<file path="config.mk">
export PLATFORM = asap7
export DESIGN_NAME = storage_arbiter
export DESIGN_NICKNAME = d
export VERILOG_FILES = /design/src/rtl/storage_arbiter_pkg.sv /design/src/rtl/storage_arbiter_pick.sv /design/src/rtl/storage_arbiter.sv
export SDC_FILE = /design/constraint.sdc
export NUM_CORES = 1
export LEC_CHECK = 0
export BUFFER_PORTS_ARGS = -buffer_cell BUFx2_ASAP7_75t_R
export CELL_PAD_IN_SITES_DETAIL_PLACEMENT = 0
export CELL_PAD_IN_SITES_GLOBAL_PLACEMENT = 2
export CORE_UTILIZATION = 30
export CORNER = BC
export CTS_BUF_LIST = BUFx4_ASAP7_75t_R BUFx8_ASAP7_75t_R
export DETAILED_ROUTE_END_ITERATION = 7
export HOLD_SLACK_MARGIN = 3.0
export PLACE_DENSITY = 0.86
export RECOVER_POWER = 25
export SLEW_MARGIN = 0
export SYNTH_ARGS = -nofsm -noshare
export SYNTH_HDL_FRONTEND = slang
export SYNTH_HIERARCHICAL = 1
export SYNTH_MINIMUM_KEEP_SIZE = 0
export SYNTH_SLANG_ARGS = --single-unit
</file>
<file path="constraint.sdc">
# times in ps, capacitances in fF
create_clock -name clk -period 300 [get_ports clk]
set_input_delay 45 -clock clk [delete_from_list [all_inputs] [get_ports clk]]
set_output_delay 45 -clock clk [all_outputs]
set_load 10 [all_outputs]
</file>
<file path="src/rtl/storage_arbiter_pkg.sv">
// Shared types and default sizing for the storage port arbiter.
// The request struct is sized for the default address/data widths.
package storage_arbiter_pkg;

    localparam int ADDR_W_DEF       = 32;
    localparam int DATA_W_DEF       = 32;
    localparam int STARVE_LIMIT_DEF = 4;
    localparam int TIMEOUT_DEF      = 255;

    typedef enum logic [1:0] {
        IDLE,
        ISSUE,
        WAIT,
        DONE
    } state_e;

    typedef enum logic {
        OWN_IF,
        OWN_LS
    } owner_e;

    typedef struct packed {
        logic                      we;
        logic [ADDR_W_DEF-1:0]     addr;
        logic [DATA_W_DEF-1:0]     wdata;
        logic [DATA_W_DEF/8-1:0]   be;
    } mem_req_t;

endpackage

</file>
<file path="src/rtl/storage_arbiter_pick.sv">
// Starvation-aware winner select between fetch and load/store.
// The starvation count only moves on cycles where a grant is actually made.
module storage_arbiter_pick
    import storage_arbiter_pkg::*;
#(
    parameter int STARVE_LIMIT = STARVE_LIMIT_DEF
) (
    input  logic   clk,
    input  logic   rst,
    input  logic   arb_en,
    input  logic   if_req,
    input  logic   ls_req,
    output owner_e winner,
    output logic   valid
);

    localparam int CW = $clog2(STARVE_LIMIT + 1);

    logic [CW-1:0] starve_cnt;
    logic          starved;

    always_comb begin
        starved = (starve_cnt == CW'(STARVE_LIMIT));
        valid   = arb_en && (if_req || ls_req);
        winner  = (if_req && (!ls_req || starved)) ? OWN_IF : OWN_LS;
    end

    always_ff @(posedge clk) begin
        if (rst) begin
            starve_cnt <= '0;
        end else if (valid) begin
            if (winner == OWN_IF || !if_req) begin
                starve_cnt <= '0;
            end else if (!starved) begin
                starve_cnt <= starve_cnt + 1'b1;
            end
        end
    end

endmodule

</file>
<file path="src/rtl/storage_arbiter.sv">
// Shares the storage_controller port between instruction fetch and load/store.
// Each grant runs ISSUE -> WAIT -> DONE; prog_mode blocks new grants only.
module storage_arbiter
    import storage_arbiter_pkg::*;
#(
    parameter int ADDR_W       = ADDR_W_DEF,
    parameter int DATA_W       = DATA_W_DEF,
    parameter int STARVE_LIMIT = STARVE_LIMIT_DEF,
    parameter int TIMEOUT      = TIMEOUT_DEF
) (
    input  logic                clk,
    input  logic                rst,
    input  logic                prog_mode,
    input  logic                if_req,
    input  logic [ADDR_W-1:0]   if_addr,
    output logic                if_done,
    output logic [DATA_W-1:0]   if_rdata,
    input  logic                ls_req,
    input  logic                ls_we,
    input  logic [ADDR_W-1:0]   ls_addr,
    input  logic [DATA_W-1:0]   ls_wdata,
    input  logic [DATA_W/8-1:0] ls_be,
    output logic                ls_done,
    output logic [DATA_W-1:0]   ls_rdata,
    output logic                err,
    output logic                busy,
    output logic                memory_access,
    output logic                memory_is_writing,
    output logic [ADDR_W-1:0]   addr,
    output logic [DATA_W-1:0]   d_in,
    output logic [DATA_W/8-1:0] mem_be,
    input  logic [DATA_W-1:0]   d_out,
    input  logic                out_valid
);

    localparam int TW = $clog2(TIMEOUT + 1);

    state_e              state, state_nxt;
    owner_e              owner_q, pick_winner;
    logic                pick_valid;
    logic                grant, capture, tmo_hit, bus_on;
    logic                we_q, err_q;
    logic [ADDR_W-1:0]   addr_q;
    logic [DATA_W-1:0]   wdata_q, rdata_q;
    logic [DATA_W/8-1:0] be_q;
    logic [TW-1:0]       tmo_cnt;

    storage_arbiter_pick #(.STARVE_LIMIT(STARVE_LIMIT)) u_pick (
        .clk    (clk),
        .rst    (rst),
        .arb_en (state == IDLE && !prog_mode),
        .if_req (if_req),
        .ls_req (ls_req),
        .winner (pick_winner),
        .valid  (pick_valid)
    );

    always_comb begin
        state_nxt = state;
        grant     = 1'b0;
        capture   = 1'b0;
        tmo_hit   = 1'b0;
        unique case (state)
            IDLE: begin
                if (pick_valid) begin
                    grant     = 1'b1;
                    state_nxt = ISSUE;
                end
            end
            ISSUE: begin
                capture   = out_valid;
                state_nxt = out_valid ? DONE : WAIT;
            end
            WAIT: begin
                if (out_valid) begin
                    capture   = 1'b1;
                    state_nxt = DONE;
                end else if (tmo_cnt == TW'(TIMEOUT - 1)) begin
                    tmo_hit   = 1'b1;
                    state_nxt = DONE;
                end
            end
            DONE:    state_nxt = IDLE;
            default: state_nxt = IDLE;
        endcase

        bus_on            = (state == ISSUE) || (state == WAIT);
        busy              = (state != IDLE);
        memory_access     = (state == ISSUE);
        memory_is_writing = bus_on && we_q;
        addr              = bus_on ? addr_q  : '0;
        d_in              = bus_on ? wdata_q : '0;
        mem_be            = bus_on ? be_q    : '0;
        if_done           = (state == DONE) && (owner_q == OWN_IF);
        ls_done           = (state == DONE) && (owner_q == OWN_LS);
        if_rdata          = if_done ? rdata_q : '0;
        ls_rdata          = ls_done ? rdata_q : '0;
        err               = (state == DONE) && err_q;
    end

    always_ff @(posedge clk) begin
        if (rst) begin
            state   <= IDLE;
            owner_q <= OWN_IF;
            we_q    <= 1'b0;
            addr_q  <= '0;
            wdata_q <= '0;
            be_q    <= '0;
            rdata_q <= '0;
            err_q   <= 1'b0;
            tmo_cnt <= '0;
        end else begin
            state <= state_nxt;
            if (grant) begin
                owner_q <= pick_winner;
                if (pick_winner == OWN_IF) begin
                    we_q    <= 1'b0;
                    addr_q  <= if_addr;
                    wdata_q <= '0;
                    be_q    <= '1;
                end else begin
                    we_q    <= ls_we;
                    addr_q  <= ls_addr;
                    wdata_q <= ls_wdata;
                    be_q    <= ls_be;
                end
            end
            // Writes complete with zero read data so the LSU never sees stale bus values.
            if (capture) begin
                rdata_q <= we_q ? '0 : d_out;
                err_q   <= 1'b0;
            end else if (tmo_hit) begin
                rdata_q <= '0;
                err_q   <= 1'b1;
            end else if (state == DONE) begin
                rdata_q <= '0;
                err_q   <= 1'b0;
            end
            tmo_cnt <= (state == WAIT && state_nxt == WAIT) ? tmo_cnt + 1'b1 : '0;
        end
    end

endmodule

</file>
After elaboration in Yosys (flattened, before gate mapping)
Index checks and enable logic that the tools add are counted.
- word-level logic and storage cells: 73
- output and inout port bits: 138
- input port bits: 139
- flip-flop bits (word level): 116
- reductions and logical operators: 22
- multiplexer cells: 30
- equal/unequal tests: 7
- add/subtract/negate cells: 2
- bitwise gates (word level): 2
- operator list (cell ; count):
    $mux 32 ; 10
    $mux 1 ; 11
    $add 8x1->8 const B ; 1
    $eq 8x8->1 const B ; 1
    $logic_and 1x1->1 ; 8
    $mux 4 ; 2
    $pmux 2 s4 ; 1
    $eq 2x2->1 const B ; 3
    $mux 2 ; 3
    $mux 3 ; 2
    $logic_or 1x1->1 ; 4
    $reduce_bool 2->1 ; 2
    $reduce_or 2->1 ; 2
    $add 3x1->3 const B ; 1
    $eq 3x3->1 const B ; 1
    $logic_not 1->1 ; 3
    $reduce_bool 3->1 ; 1
    $eq 2x1->1 const B ; 1
    $logic_not 2->1 ; 1
    $ne 2x2->1 const B ; 1
    $not 1->1 ; 2
    $pmux 1 s2 ; 1
    $reduce_and 2->1 ; 1

Longest topological paths before layout
Gate-level depths: netlist of the first run.
- depth after elaboration: 9
- mapped depth: 11
- mapped depth without buffers: 7

Modules after synthesis
Netlist of the first run, hierarchy kept.
- by module, submodules not included (module ; cells an instance ; seq. area each (um2) ; instances ; area each (um2)):
    storage_arbiter ; 663 ; 32.951 ; 1 ; 82.552
    storage_arbiter_pick ; 27 ; 0.875 ; 1 ; 3.003

Least setup slack after synthesis of the first run
OpenSTA, ideal clock, no wires.
- path kind: flip-flop to flip-flop
- from: reg state[1]
- to: reg addr_q[28]
- arrival: 223.3 ps
- slack: 61.5 ps
- cell stages (with the launch flop): 12
- path through: DFFHQNx1 -> BUFx6f -> NAND2x2 -> NOR2x1 -> OA21x2 -> BUFx6f -> INVx1 -> OR2x2 -> BUFx3 -> BUFx3 -> BUFx2 -> OA211x2
- word-level cells in the longest chain between the ends: 5
- ends and longest elaborated chain (item ; line ; source):
    from (decl) ; storage_arbiter.sv:38 ; state_e state, state_nxt;
    from (signal assigned) ; storage_arbiter.sv:113 ; state <= state_nxt;
    $logic_not 2->1 ; storage_arbiter.sv:51 ; .arb_en (state == IDLE && !prog_mode),
    $logic_and 1x1->1 ; storage_arbiter.sv:51 ;
    $logic_and 1x1->1 ; storage_arbiter_pick.sv:24 ; valid = arb_en && (if_req || ls_req);
    named net pick_valid ; storage_arbiter.sv:40 ; logic pick_valid;
    $mux 1 ; storage_arbiter.sv:65 ; if (pick_valid) begin
    $mux 1 ; storage_arbiter.sv:63 ; unique case (state)
    to (signal assigned) ; storage_arbiter.sv:118 ; addr_q <= if_addr;
    to (signal assigned) ; storage_arbiter.sv:123 ; addr_q <= ls_addr;
    to (decl) ; storage_arbiter.sv:43 ; logic [ADDR_W-1:0] addr_q;
The timed path passes the listed nets, and every way through them passes these cells.
A chain may end at the register's enable or synchronous reset.

Final worst setup path of the first run
- from: reg state[1]
- to: out ls_rdata[20]
- word-level cells in the longest chain between the ends: 3
- ends and longest elaborated chain (item ; line ; source):
    $eq 2x2->1 ; storage_arbiter.sv:95 ; ls_done = (state == DONE) && (owner_q == OWN_LS);
    $logic_and 1x1->1 ; storage_arbiter.sv:95 ;
    $mux 32 ; storage_arbiter.sv:97 ; ls_rdata = ls_done ? rdata_q : '0;
    to (decl) ; storage_arbiter.sv:24 ; output logic [DATA_W-1:0] ls_rdata,
No other way between the ends.

==> reports/metrics.csv, run 1 <==
stage,metric,value,unit
logic_synthesis,synth_nets,829,
timing,setup_ws,5.31,ps
worst_hold_path,hp-class,input pin to flip-flop,
logic_synthesis,ys_types,30,
clocking,cts_buffers,17,
floorplan,dieHeight,18.9,um
timing,setup_tns,0,ps
timing,min_period_over_period,0.982,
drt,routed-wl-m4,331,um
floorplan,top_level_ports,277,
setup_path,end_kind,output pin,
drt,via_per_inst,6.22,
setup_path,arrival,250,ps
placed_design,hpwl,1700,um
clocking,clk_latency,57,ps
status,status,completed,
setup_path,worstPathRequired,255,ps
timing,tightest_slew,203,ps
placed_design,placed_cells,1049,
timing,hold_viol_final,0,
logic_synthesis,async_flop_share,0,
floorplan,start_util,0.303,
logic_synthesis,synth.largest_area_cell,DFFHQNx1,
pwr,irDropWorstVdd,4.20,mV
drt,drt_iter0_drc,118,
final_layout,drive_above_1_share,0.512,
logic_synthesis,ys_ff_latch,116,
timing,max_freq,3390,MHz
setup_path,crit_chain,OR3x1 > BUFx3 > NOR2x1 > BUFx2,
floorplan,core,282,um^2
drt,drc_errors,0,
placed_design,gp_congestion,0.564,
clocking,clk_path_buf_depth,2,
clocking,clkSinkCount,116,
drt,vias,6925,
clocking,cts_tree,done,
floorplan,die_w,18.9,um
setup_path,crit_slowest_cell,DFFHQNx1,
logic_synthesis,synth_top_area_frac,0.395,
global_route,overflow,0,
logic_synthesis,yosys-top-cells-count,"169 x NOR2x1, 116 x DFFHQNx1, 53 x INVx1",
timing,setup_violations,0,
global_route,grt_pass1_vias,6450,
timing,period_needed,295,ps
setup_path,path_max_fanout,33,
logic_synthesis,synth.area.top_cells,"DFFHQNx1 40%, NOR2x1 17%, OA211x2 5.3%, AO22x2 5.1%, OA21x2 4.7%",
drt,m3_length,864,um
logic_synthesis,synth_area,85.6,um^2
timing,final.setup_skew,3.74,ps
setup_path,cp-start-kind,flip-flop,
floorplan,rows,62,
logic_synthesis,syn_inst,690,
final_layout,final_cells,1113,
final_layout,area_delta_synth_final,31.9,%
logic_synthesis,synth_flop_cell,DFFHQNx1,
pwr,power_density,18700,nW/um^2
final_layout,diodes,0,
global_route,grt_pass1_wl,3500,um
final_layout,fillers,1495,
drt,firstDrtPassIters,3,
placed_design,port_buffers,276,
clocking,htree_levels,4,
floorplan,dieArea,357,um^2
global_route,grt_max_degree,66,
global_route,grtUsageTotal,0.0768,
drt,ant_nets,0,
setup_path,max_stage_delay,60,ps
logic_synthesis,yosysSeqAreaShare,0.395,
drt,m2_length,1010,um
clocking,root_buffer,BUFx4,
drt,route.final.wire_length,2300,um
flow_run,cap_violations,0,
placed_design,dp_slack,59.4,ps
timing,slew_violations,0,
pwr,p_leak,0.0682,uW
timing,rsz0062_at_grt,false,
logic_synthesis,synth.most_common_cell,NOR2x1,
timing,max_slew_margin,0.366,
final_layout,nets,1117,
logic_synthesis,yosysWarnings,33,
setup_path,crit_type,flip-flop to output pin,
clocking,path_clk_slew,12,ps
drt,wl_per_cell,2.06,um
logic_synthesis,synth_area_per_cell,0.124,um^2
[cells in the final DEF (no fill, tap or decap), types with 3 or more instances in the layout]
cell type	Yosys	routed
AO22x2	30	21
INVx3	1	3
OR3x1	12	12
OA211x2	39	39
NAND2x1	39	39
BUFx6f	3	5
BUFx2	45	313
AND3x1	41	41
BUFx8	0	19
OA21x2	39	39
AO22x1	2	11
DFFHQNx1	116	116
BUFx3	6	8
AO21x1	33	33
AND2x2	36	36
INVx1	53	53
INVx4	0	3
OR2x2	6	6
NOR2x1	169	169
INVx2	0	5
[worst paths after layout]
path              startpoint            to  slack (ps)  depth (start not counted)
setup / recovery    state[1]  ls_rdata[20]           5                          4
hold / removal     out_valid         err_q           7                          3
setup reg to reg    state[0]    wdata_q[0]          20                          7
hold reg to reg        err_q         err_q          36                          1
[what timing repair did]
item                       4_1_cts  5_1_grt
hold buffers                    33        0
hold endpoints to repair        33        0
setup buffers                    1        0
setup endpoints to repair        1        0
gates resized for setup          0        0
[through the flow]
step	hold WS, ps	total power (uW)	instance area (um^2)	util
after floorplan	33.4	1450	85.6	-
after global placement	35.7	1570	107	0.378
after detailed placement	35.6	1580	107	0.378
after CTS	4.34	2140	113	0.401
after global routing	3.68	2180	113	0.400
final	6.61	2110	113	0.400
[where the power goes]
| part | switching (uW) | leakage (uW) | total, uW | internal, uW |
|---|---|---|---|---|
| logic | 438 | 0.0458 | 725 | 287 |
| registers | 91.3 | 0.0190 | 835 | 743 |
| clock network | 244 | 0.00342 | 552 | 308 |
| total | 774 | 0.0682 | 2110 | 1340 |
[logic make-up (layout without fill, tap and decap cells)]
| family | Yosys count | after routing | synth area share |
|---|---|---|---|
| AOI/OAI and AO/OA | 146 | 146 | 0.192 |
| DFF | 116 | 116 | 0.395 |
| adders and majority gates | 1 | 1 | 0.00153 |
| and+or+nand+nor | 312 | 312 | 0.322 |
| buffers and inverters | 111 | 410 | 0.0816 |
| xor gates and xnor gates | 4 | 4 | 0.00750 |
[worst max-delay path, delay by kind of cell (launching register included)]
family / cells / cell delay [ps]
flops: 1 / 60
simple gates: 2 / 46
buf+inv: 2 / 64
[registers in the layout, summed over array words and instances (netlist names), 2 cells and up]
name / count
addr_q: 32
rdata_q: 32
wdata_q: 32
tmo_cnt: 8
be_q: 4
u_pick/starve_cnt: 3
state: 2
[per-layer routing]
| metal | part of all wire | global-route usage | vias to the layer above |
|---|---|---|---|
| M4 | 0.14 | 0.0562 | 91 |
| M5 | 0.041 | 0.0243 | 2 |
| M1 | - | - | 2832 |
| M7 | 0 | 0 | - |
| M3 | 0.38 | 0.119 | 464 |
| M6 | 0 | 0 | 0 |
| M2 | 0.44 | 0.183 | 3536 |
[cell type report]
type	instances	area, um^2	share of cell area
multi-input combinational	463	44.6	0.395
sequential	116	33.8	0.300
timing repair buffer	326	24.2	0.215
tap	124	3.62	0.0320
clock buffer	20	3.43	0.0304
inverter	54	2.39	0.0212
clock inverter	10	0.700	0.00620
(Power assumes the default switching activity.)
==> run 2: changes to the inputs <==
--- a/config.mk
+++ b/config.mk
@@ -8,6 +8,7 @@
 export BUFFER_PORTS_ARGS = -buffer_cell BUFx2_ASAP7_75t_R
 export CELL_PAD_IN_SITES_DETAIL_PLACEMENT = 0
 export CELL_PAD_IN_SITES_GLOBAL_PLACEMENT = 2
+export CORE_MARGIN = 2
 export CORE_UTILIZATION = 30
 export CORNER = BC
 export CTS_BUF_LIST = BUFx4_ASAP7_75t_R BUFx8_ASAP7_75t_R
==> reports/metrics.csv, run 2 (synthesized netlist as in run 1, its figures left out) <==
stage,metric,value,unit
status,status,completed,
setup_path,end_kind,output pin,
setup_path,path_max_fanout,29,
clocking,clk_path_buf_depth,2,
setup_path,crit_chain,OR3x1 > BUFx6f > NOR2x1 > BUFx2,
timing,hold_viol_final,0,
pwr,p_leak,0.0691,uW
flow_run,cap_violations,0,
timing,period_needed,287,ps
pwr,power_density,18700,nW/um^2
clocking,cts_tree,done,
setup_path,cp-start-kind,flip-flop,
floorplan,dieArea,436,um^2
pwr,finalPower,2120,uW
drt,firstDrtPassIters,4,
pwr,irDropWorstVdd,4.39,mV
global_route,grt_max_degree,73,
floorplan,dieHeight,20.9,um
setup_path,arrival,242,ps
timing,setup_tns,0,ps
pwr,clkPwrFrac,0.266,
drt,wl_per_cell,2.30,um
timing,max_freq,3490,MHz
clocking,clkSinkCount,116,
global_route,overflow,0,
final_layout,layout_commonest_cell,BUFx2,
timing,rsz0062_at_grt,false,
timing,tightest_slew,205,ps
pwr,seqPwrFrac,0.393,
floorplan,core,277,um^2
drt,via_per_inst,6.20,
setup_path,crit_type,flip-flop to output pin,
final_layout,layout_common_cells,"315 x BUFx2, 169 x NOR2x1, 114 x DFFHQNx1",
global_route,grt_pass1_wl,3740,um
final_layout,nets,1119,
clocking,root_buffer,BUFx4,
drt,drc_errors,0,
timing,max_slew_margin,0.359,
timing,slew_violations,0,
pwr,power.share.switching,0.373,
final_layout,drive_above_1_share,0.524,
drt,vias,6913,
drt,drt_iter0_drc,195,
pwr,p_int,1330,uW
final_layout,diodes,0,
setup_path,max_stage_delay,56,ps
drt,route.final.wire_length,2570,um
timing,min_period_over_period,0.956,
placed_design,gp_congestion,0.556,
floorplan,start_util,0.309,
worst_hold_path,hp-class,input pin to flip-flop,
floorplan,top_level_ports,277,
placed_design,placed_cells,1048,
clocking,path_clk_slew,13,ps
timing,setup_violations,0,
floorplan,die_w,20.9,um
placed_design,hpwl,1960,um
setup_path,path_delay_family,buffers and inverters,
setup_path,worstPathRequired,255,ps
setup_path,crit_slowest_cell,DFFHQNx2,
global_route,grt_pass1_vias,6193,
clocking,clk_latency,57,ps
placed_design,port_buffers,276,
drt,ant_nets,0,
pwr,switching_power,791,uW
timing,final.setup_skew,3.65,ps
pwr,power_frac_comb,0.342,
setup_path,cp.buffers_inverters,2,
final_layout,final_cells,1115,
final_layout,area_delta_synth_final,32.3,%
global_route,grtUsageTotal,0.0686,
clocking,cts_buffers,17,
floorplan,rows,61,
clocking,htree_levels,4,
final_layout,top_regs,"addr_q x32, rdata_q x32, wdata_q x32",
## run 2: changes by cell type in the layout (fill, tap and decap cells not counted), sizes merged
cell / change
INV: +2
BUF: +2
## run 2: per-layer routing
metal | share of wire | wire [um] | track usage
M2 | 0.41 | 1060 | 0.158
M3 | 0.35 | 888 | 0.0977
M4 | 0.20 | 514 | 0.0693
M5 | 0.042 | 107 | 0.0204
M6 | 0 | 0 | 0
M7 | 0 | 0 | 0
## run 2: layout make-up
cell class                      count  area (um^2)
Fill cell                        1439          163
Multi-Input combinational cell    463         44.7
Sequential cell                   116         33.9
Timing Repair Buffer              328         24.5
Tap cell                          122         3.56
Clock buffer                       20         3.28
Inverter                           54         2.39
Clock inverter                     12        0.991
## run 2: worst min-delay path, delay by kind of cell
kind,cells,cell delay (ps)
buffers and inverters,2,23
AO/OA/AOI/OAI,1,13
## run 2: power groups by stage
stage	registers, uW	clock network, uW	logic (uW)
CTS	834	574	737
floorplan	836	0	616
global placement	854	0	719
detailed placement	852	0	721
finish	833	564	725
global route	839	594	759
## run 2: timing repair
action / CTS / global route
hold endpoints to repair: 35 / 1
resized for setup: 0 / 2
hold buffers: 33 / 1
pin swaps: 1 / 0
setup buffers: 1 / 0
setup endpoints to repair: 48 / 62
## run 2: worst paths after layout
kind | startpoint | to | slack (ps) | depth (start not counted)
setup / recovery | state[1] | ls_rdata[13] | 13 | 4
hold / removal | d_out[15] | rdata_q[15] | 10 | 3
setup reg to reg | u_pick/starve_cnt[0] | addr_q[31] | 31 | 7
hold reg to reg | err_q | err_q | 36 | 1
## run 2: through the flow
stage,setup WS (ps),area [um^2],util,hold slack (ps)
floorplan,61.5,85.6,-,33.4
global placement,57.5,107,0.385,35.6
detailed placement,56.0,107,0.385,35.9
CTS,3.83,113,0.410,4.01
global route,2.41,113,0.409,6.07
finish,13.2,113,0.409,10.4
==> run 3: changes to the inputs <==
--- a/config.mk
+++ b/config.mk
@@ -14,11 +14,9 @@
 export CTS_BUF_LIST = BUFx4_ASAP7_75t_R BUFx8_ASAP7_75t_R
 export DETAILED_ROUTE_END_ITERATION = 7
 export HOLD_SLACK_MARGIN = 3.0
-export PLACE_DENSITY = 0.86
+export PLACE_DENSITY = 0.87
 export RECOVER_POWER = 25
 export SLEW_MARGIN = 0
 export SYNTH_ARGS = -nofsm -noshare
 export SYNTH_HDL_FRONTEND = slang
-export SYNTH_HIERARCHICAL = 1
-export SYNTH_MINIMUM_KEEP_SIZE = 0
 export SYNTH_SLANG_ARGS = --single-unit
==> reports/metrics.csv, run 3 <==
stage,metric,value,unit
logic_synthesis,async_flop_share,0,
placed_design,hpwl,1950,um
drt,via_per_inst,6.08,
drt,vias,6830,
floorplan,core,268,um^2
timing,setup_violations,0,
final_layout,final_cells,1124,
logic_synthesis,syn_inst,670,
logic_synthesis,synth_flop_cell,DFFHQNx1,
global_route,grt_max_degree,72,
timing,max_slew_margin,0.203,
drt,route.final.wire_length,2530,um
logic_synthesis,yosysSeqAreaShare,0.409,
setup_path,worstPathRequired,255,ps
drt,ant_nets,0,
clocking,root_buffer,BUFx4,
drt,firstDrtPassIters,4,
clocking,htree_levels,4,
timing,max_freq,3530,MHz
clocking,clkSinkCount,116,
global_route,grt_pass1_wl,3760,um
placed_design,placed_cells,1024,
clocking,clk_latency,57,ps
clocking,path_clk_slew,12,ps
global_route,grt_pass1_vias,6425,
logic_synthesis,synth_area_per_cell,0.123,um^2
floorplan,die_w,20.6,um
final_layout,nets,1130,
timing,slew_violations,0,
timing,rsz0062_at_grt,false,
logic_synthesis,synth_nets,809,
final_layout,area_delta_synth_final,35.3,%
clocking,clk_path_buf_depth,2,
setup_path,end_kind,output pin,
floorplan,start_util,0.309,
logic_synthesis,yosys-top-cells-count,"168 x NOR2x1, 116 x DFFHQNx1, 109 x INVx1",
final_layout,layout_common_cells,"346 x BUFx2, 168 x NOR2x1, 114 x DFFHQNx1",
pwr,p_leak,0.0649,uW
flow_run,cap_violations,0,
timing,min_period_over_period,0.944,
floorplan,rows,60,
logic_synthesis,ys_ff_latch,116,
global_route,grtUsageTotal,0.0700,
clocking,cts_buffers,17,
logic_synthesis,synth_top_area_frac,0.409,
timing,final.setup_skew,3.59,ps
global_route,overflow,0,
final_layout,layout_commonest_cell,BUFx2,
floorplan,dieArea,425,um^2
setup_path,cp-start-kind,flip-flop,
drt,drt_iter0_drc,142,
placed_design,port_buffers,276,
clocking,cts_tree,done,
setup_path,arrival,238,ps
final_layout,diodes,0,
setup_path,crit_type,flip-flop to output pin,
logic_synthesis,yosysWarnings,1,
logic_synthesis,synth.largest_area_cell,DFFHQNx1,
pwr,irDropWorstVdd,4.41,mV
floorplan,top_level_ports,277,
placed_design,gp_congestion,0.558,
timing,setup_tns,0,ps
logic_synthesis,synth_area,82.7,um^2
setup_path,path_max_fanout,26,
worst_hold_path,hp-class,input pin to flip-flop,
drt,drc_errors,0,
timing,hold_viol_final,0,
final_layout,top_regs,"addr_q x32, rdata_q x32, wdata_q x32",
logic_synthesis,synth.most_common_cell,NOR2x1,
floorplan,dieHeight,20.6,um
pwr,power_density,15800,nW/um^2
drt,wl_per_cell,2.25,um
timing,period_needed,283,ps
status,status,completed,
timing,tightest_slew,255,ps
logic_synthesis,ys_types,31,
final_layout,drive_above_1_share,0.482,
logic_synthesis,synth.area.top_cells,"DFFHQNx1 41%, NOR2x1 18%, INVx1 5.8%, OA211x2 5.4%, AO22x2 5.3%",
run 3: changes by cell type after synthesis, moves of 3 or more:
cell / change
AND2x2: -31
AND3x1: -38
AND3x2: +4
AND4x2: +3
AO32x1: +34
BUFx2: -16
BUFx3: +11
BUFx6f: +4
INVx1: +56
OA21x2: -36
OR2x2: -4
OR3x1: -5
run 3: layout make-up:
type | instances | area (um^2)
timing repair buffer | 356 | 26.3
inverter | 109 | 4.77
clock inverter | 14 | 1.30
tap | 120 | 3.50
sequential | 116 | 33.9
clock buffer | 18 | 3.00
multi-input combinational | 391 | 39.2
fill | 1397 | 156
run 3: per-layer routing:
metal | track usage | routed length [um] | share of wire
M7 | 0 | 0 | 0
M6 | 0 | 0 | 0
M5 | 0.0239 | 113 | 0.045
M4 | 0.0667 | 448 | 0.18
M3 | 0.107 | 942 | 0.37
M2 | 0.154 | 1020 | 0.40
run 3: where the power goes:
part	leakage (uW)	internal [uW]	switching [uW]	total [uW]
Combinational	0.0423	193	286	478
Sequential	0.0190	673	55.0	728
Clock	0.00358	288	277	566
run 3: stage by stage:
step / total power (uW) / instance area, um^2 / worst slack, ps / hold slack (ps) / util
2_1_floorplan: 1120 / 82.7 / 76.2 / 44.4 / -
6_report: 1770 / 112 / 16.7 / 8.39 / 0.418
4_1_cts: 1790 / 112 / 8.09 / 5.88 / 0.419
3_3_place_gp: 1200 / 103 / 57.4 / 45.8 / 0.385
3_5_place_dp: 1210 / 103 / 55.0 / 46.1 / 0.385
5_1_grt: 1830 / 112 / 5.36 / 4.25 / 0.418
run 3: final timing paths:
check | start | to | slack [ps] | cells after the start
worst min-delay path | ls_be[0] | be_q[0] | 8 | 2
worst min register to register | tmo_cnt[6] | tmo_cnt[6] | 46 | 2
worst max register to register | u_pick.starve_cnt[1] | addr_q[10] | 17 | 5
worst max-delay path | state[0] | addr[22] | 17 | 4
run 3: worst max-delay path, stage by stage (launching register included):
cell and delay [ps]:
DFFHQNx2 54, XNOR2x2 42, BUFx6f 28, NOR2x1 13, BUFx2 28
run 3: timing repair:
item                       4_1_cts  5_1_grt
hold buffers                    66        1
pin swaps                        1        0
setup endpoints to repair       53       16
setup buffers                    1        0
resized for setup                0        2
hold endpoints to repair        67        1
run 3: cell families (layout without fill, tap and decap cells):
logic type	after synthesis	count (layout)	share of synthesized area
buffers and inverters	163	497	0.115
AOI/OAI and AO/OA	143	143	0.201
and+or+nand+nor	242	242	0.264
xor gates and xnor gates	5	5	0.00969
DFF	116	116	0.409
adders and majority gates	1	1	0.00159
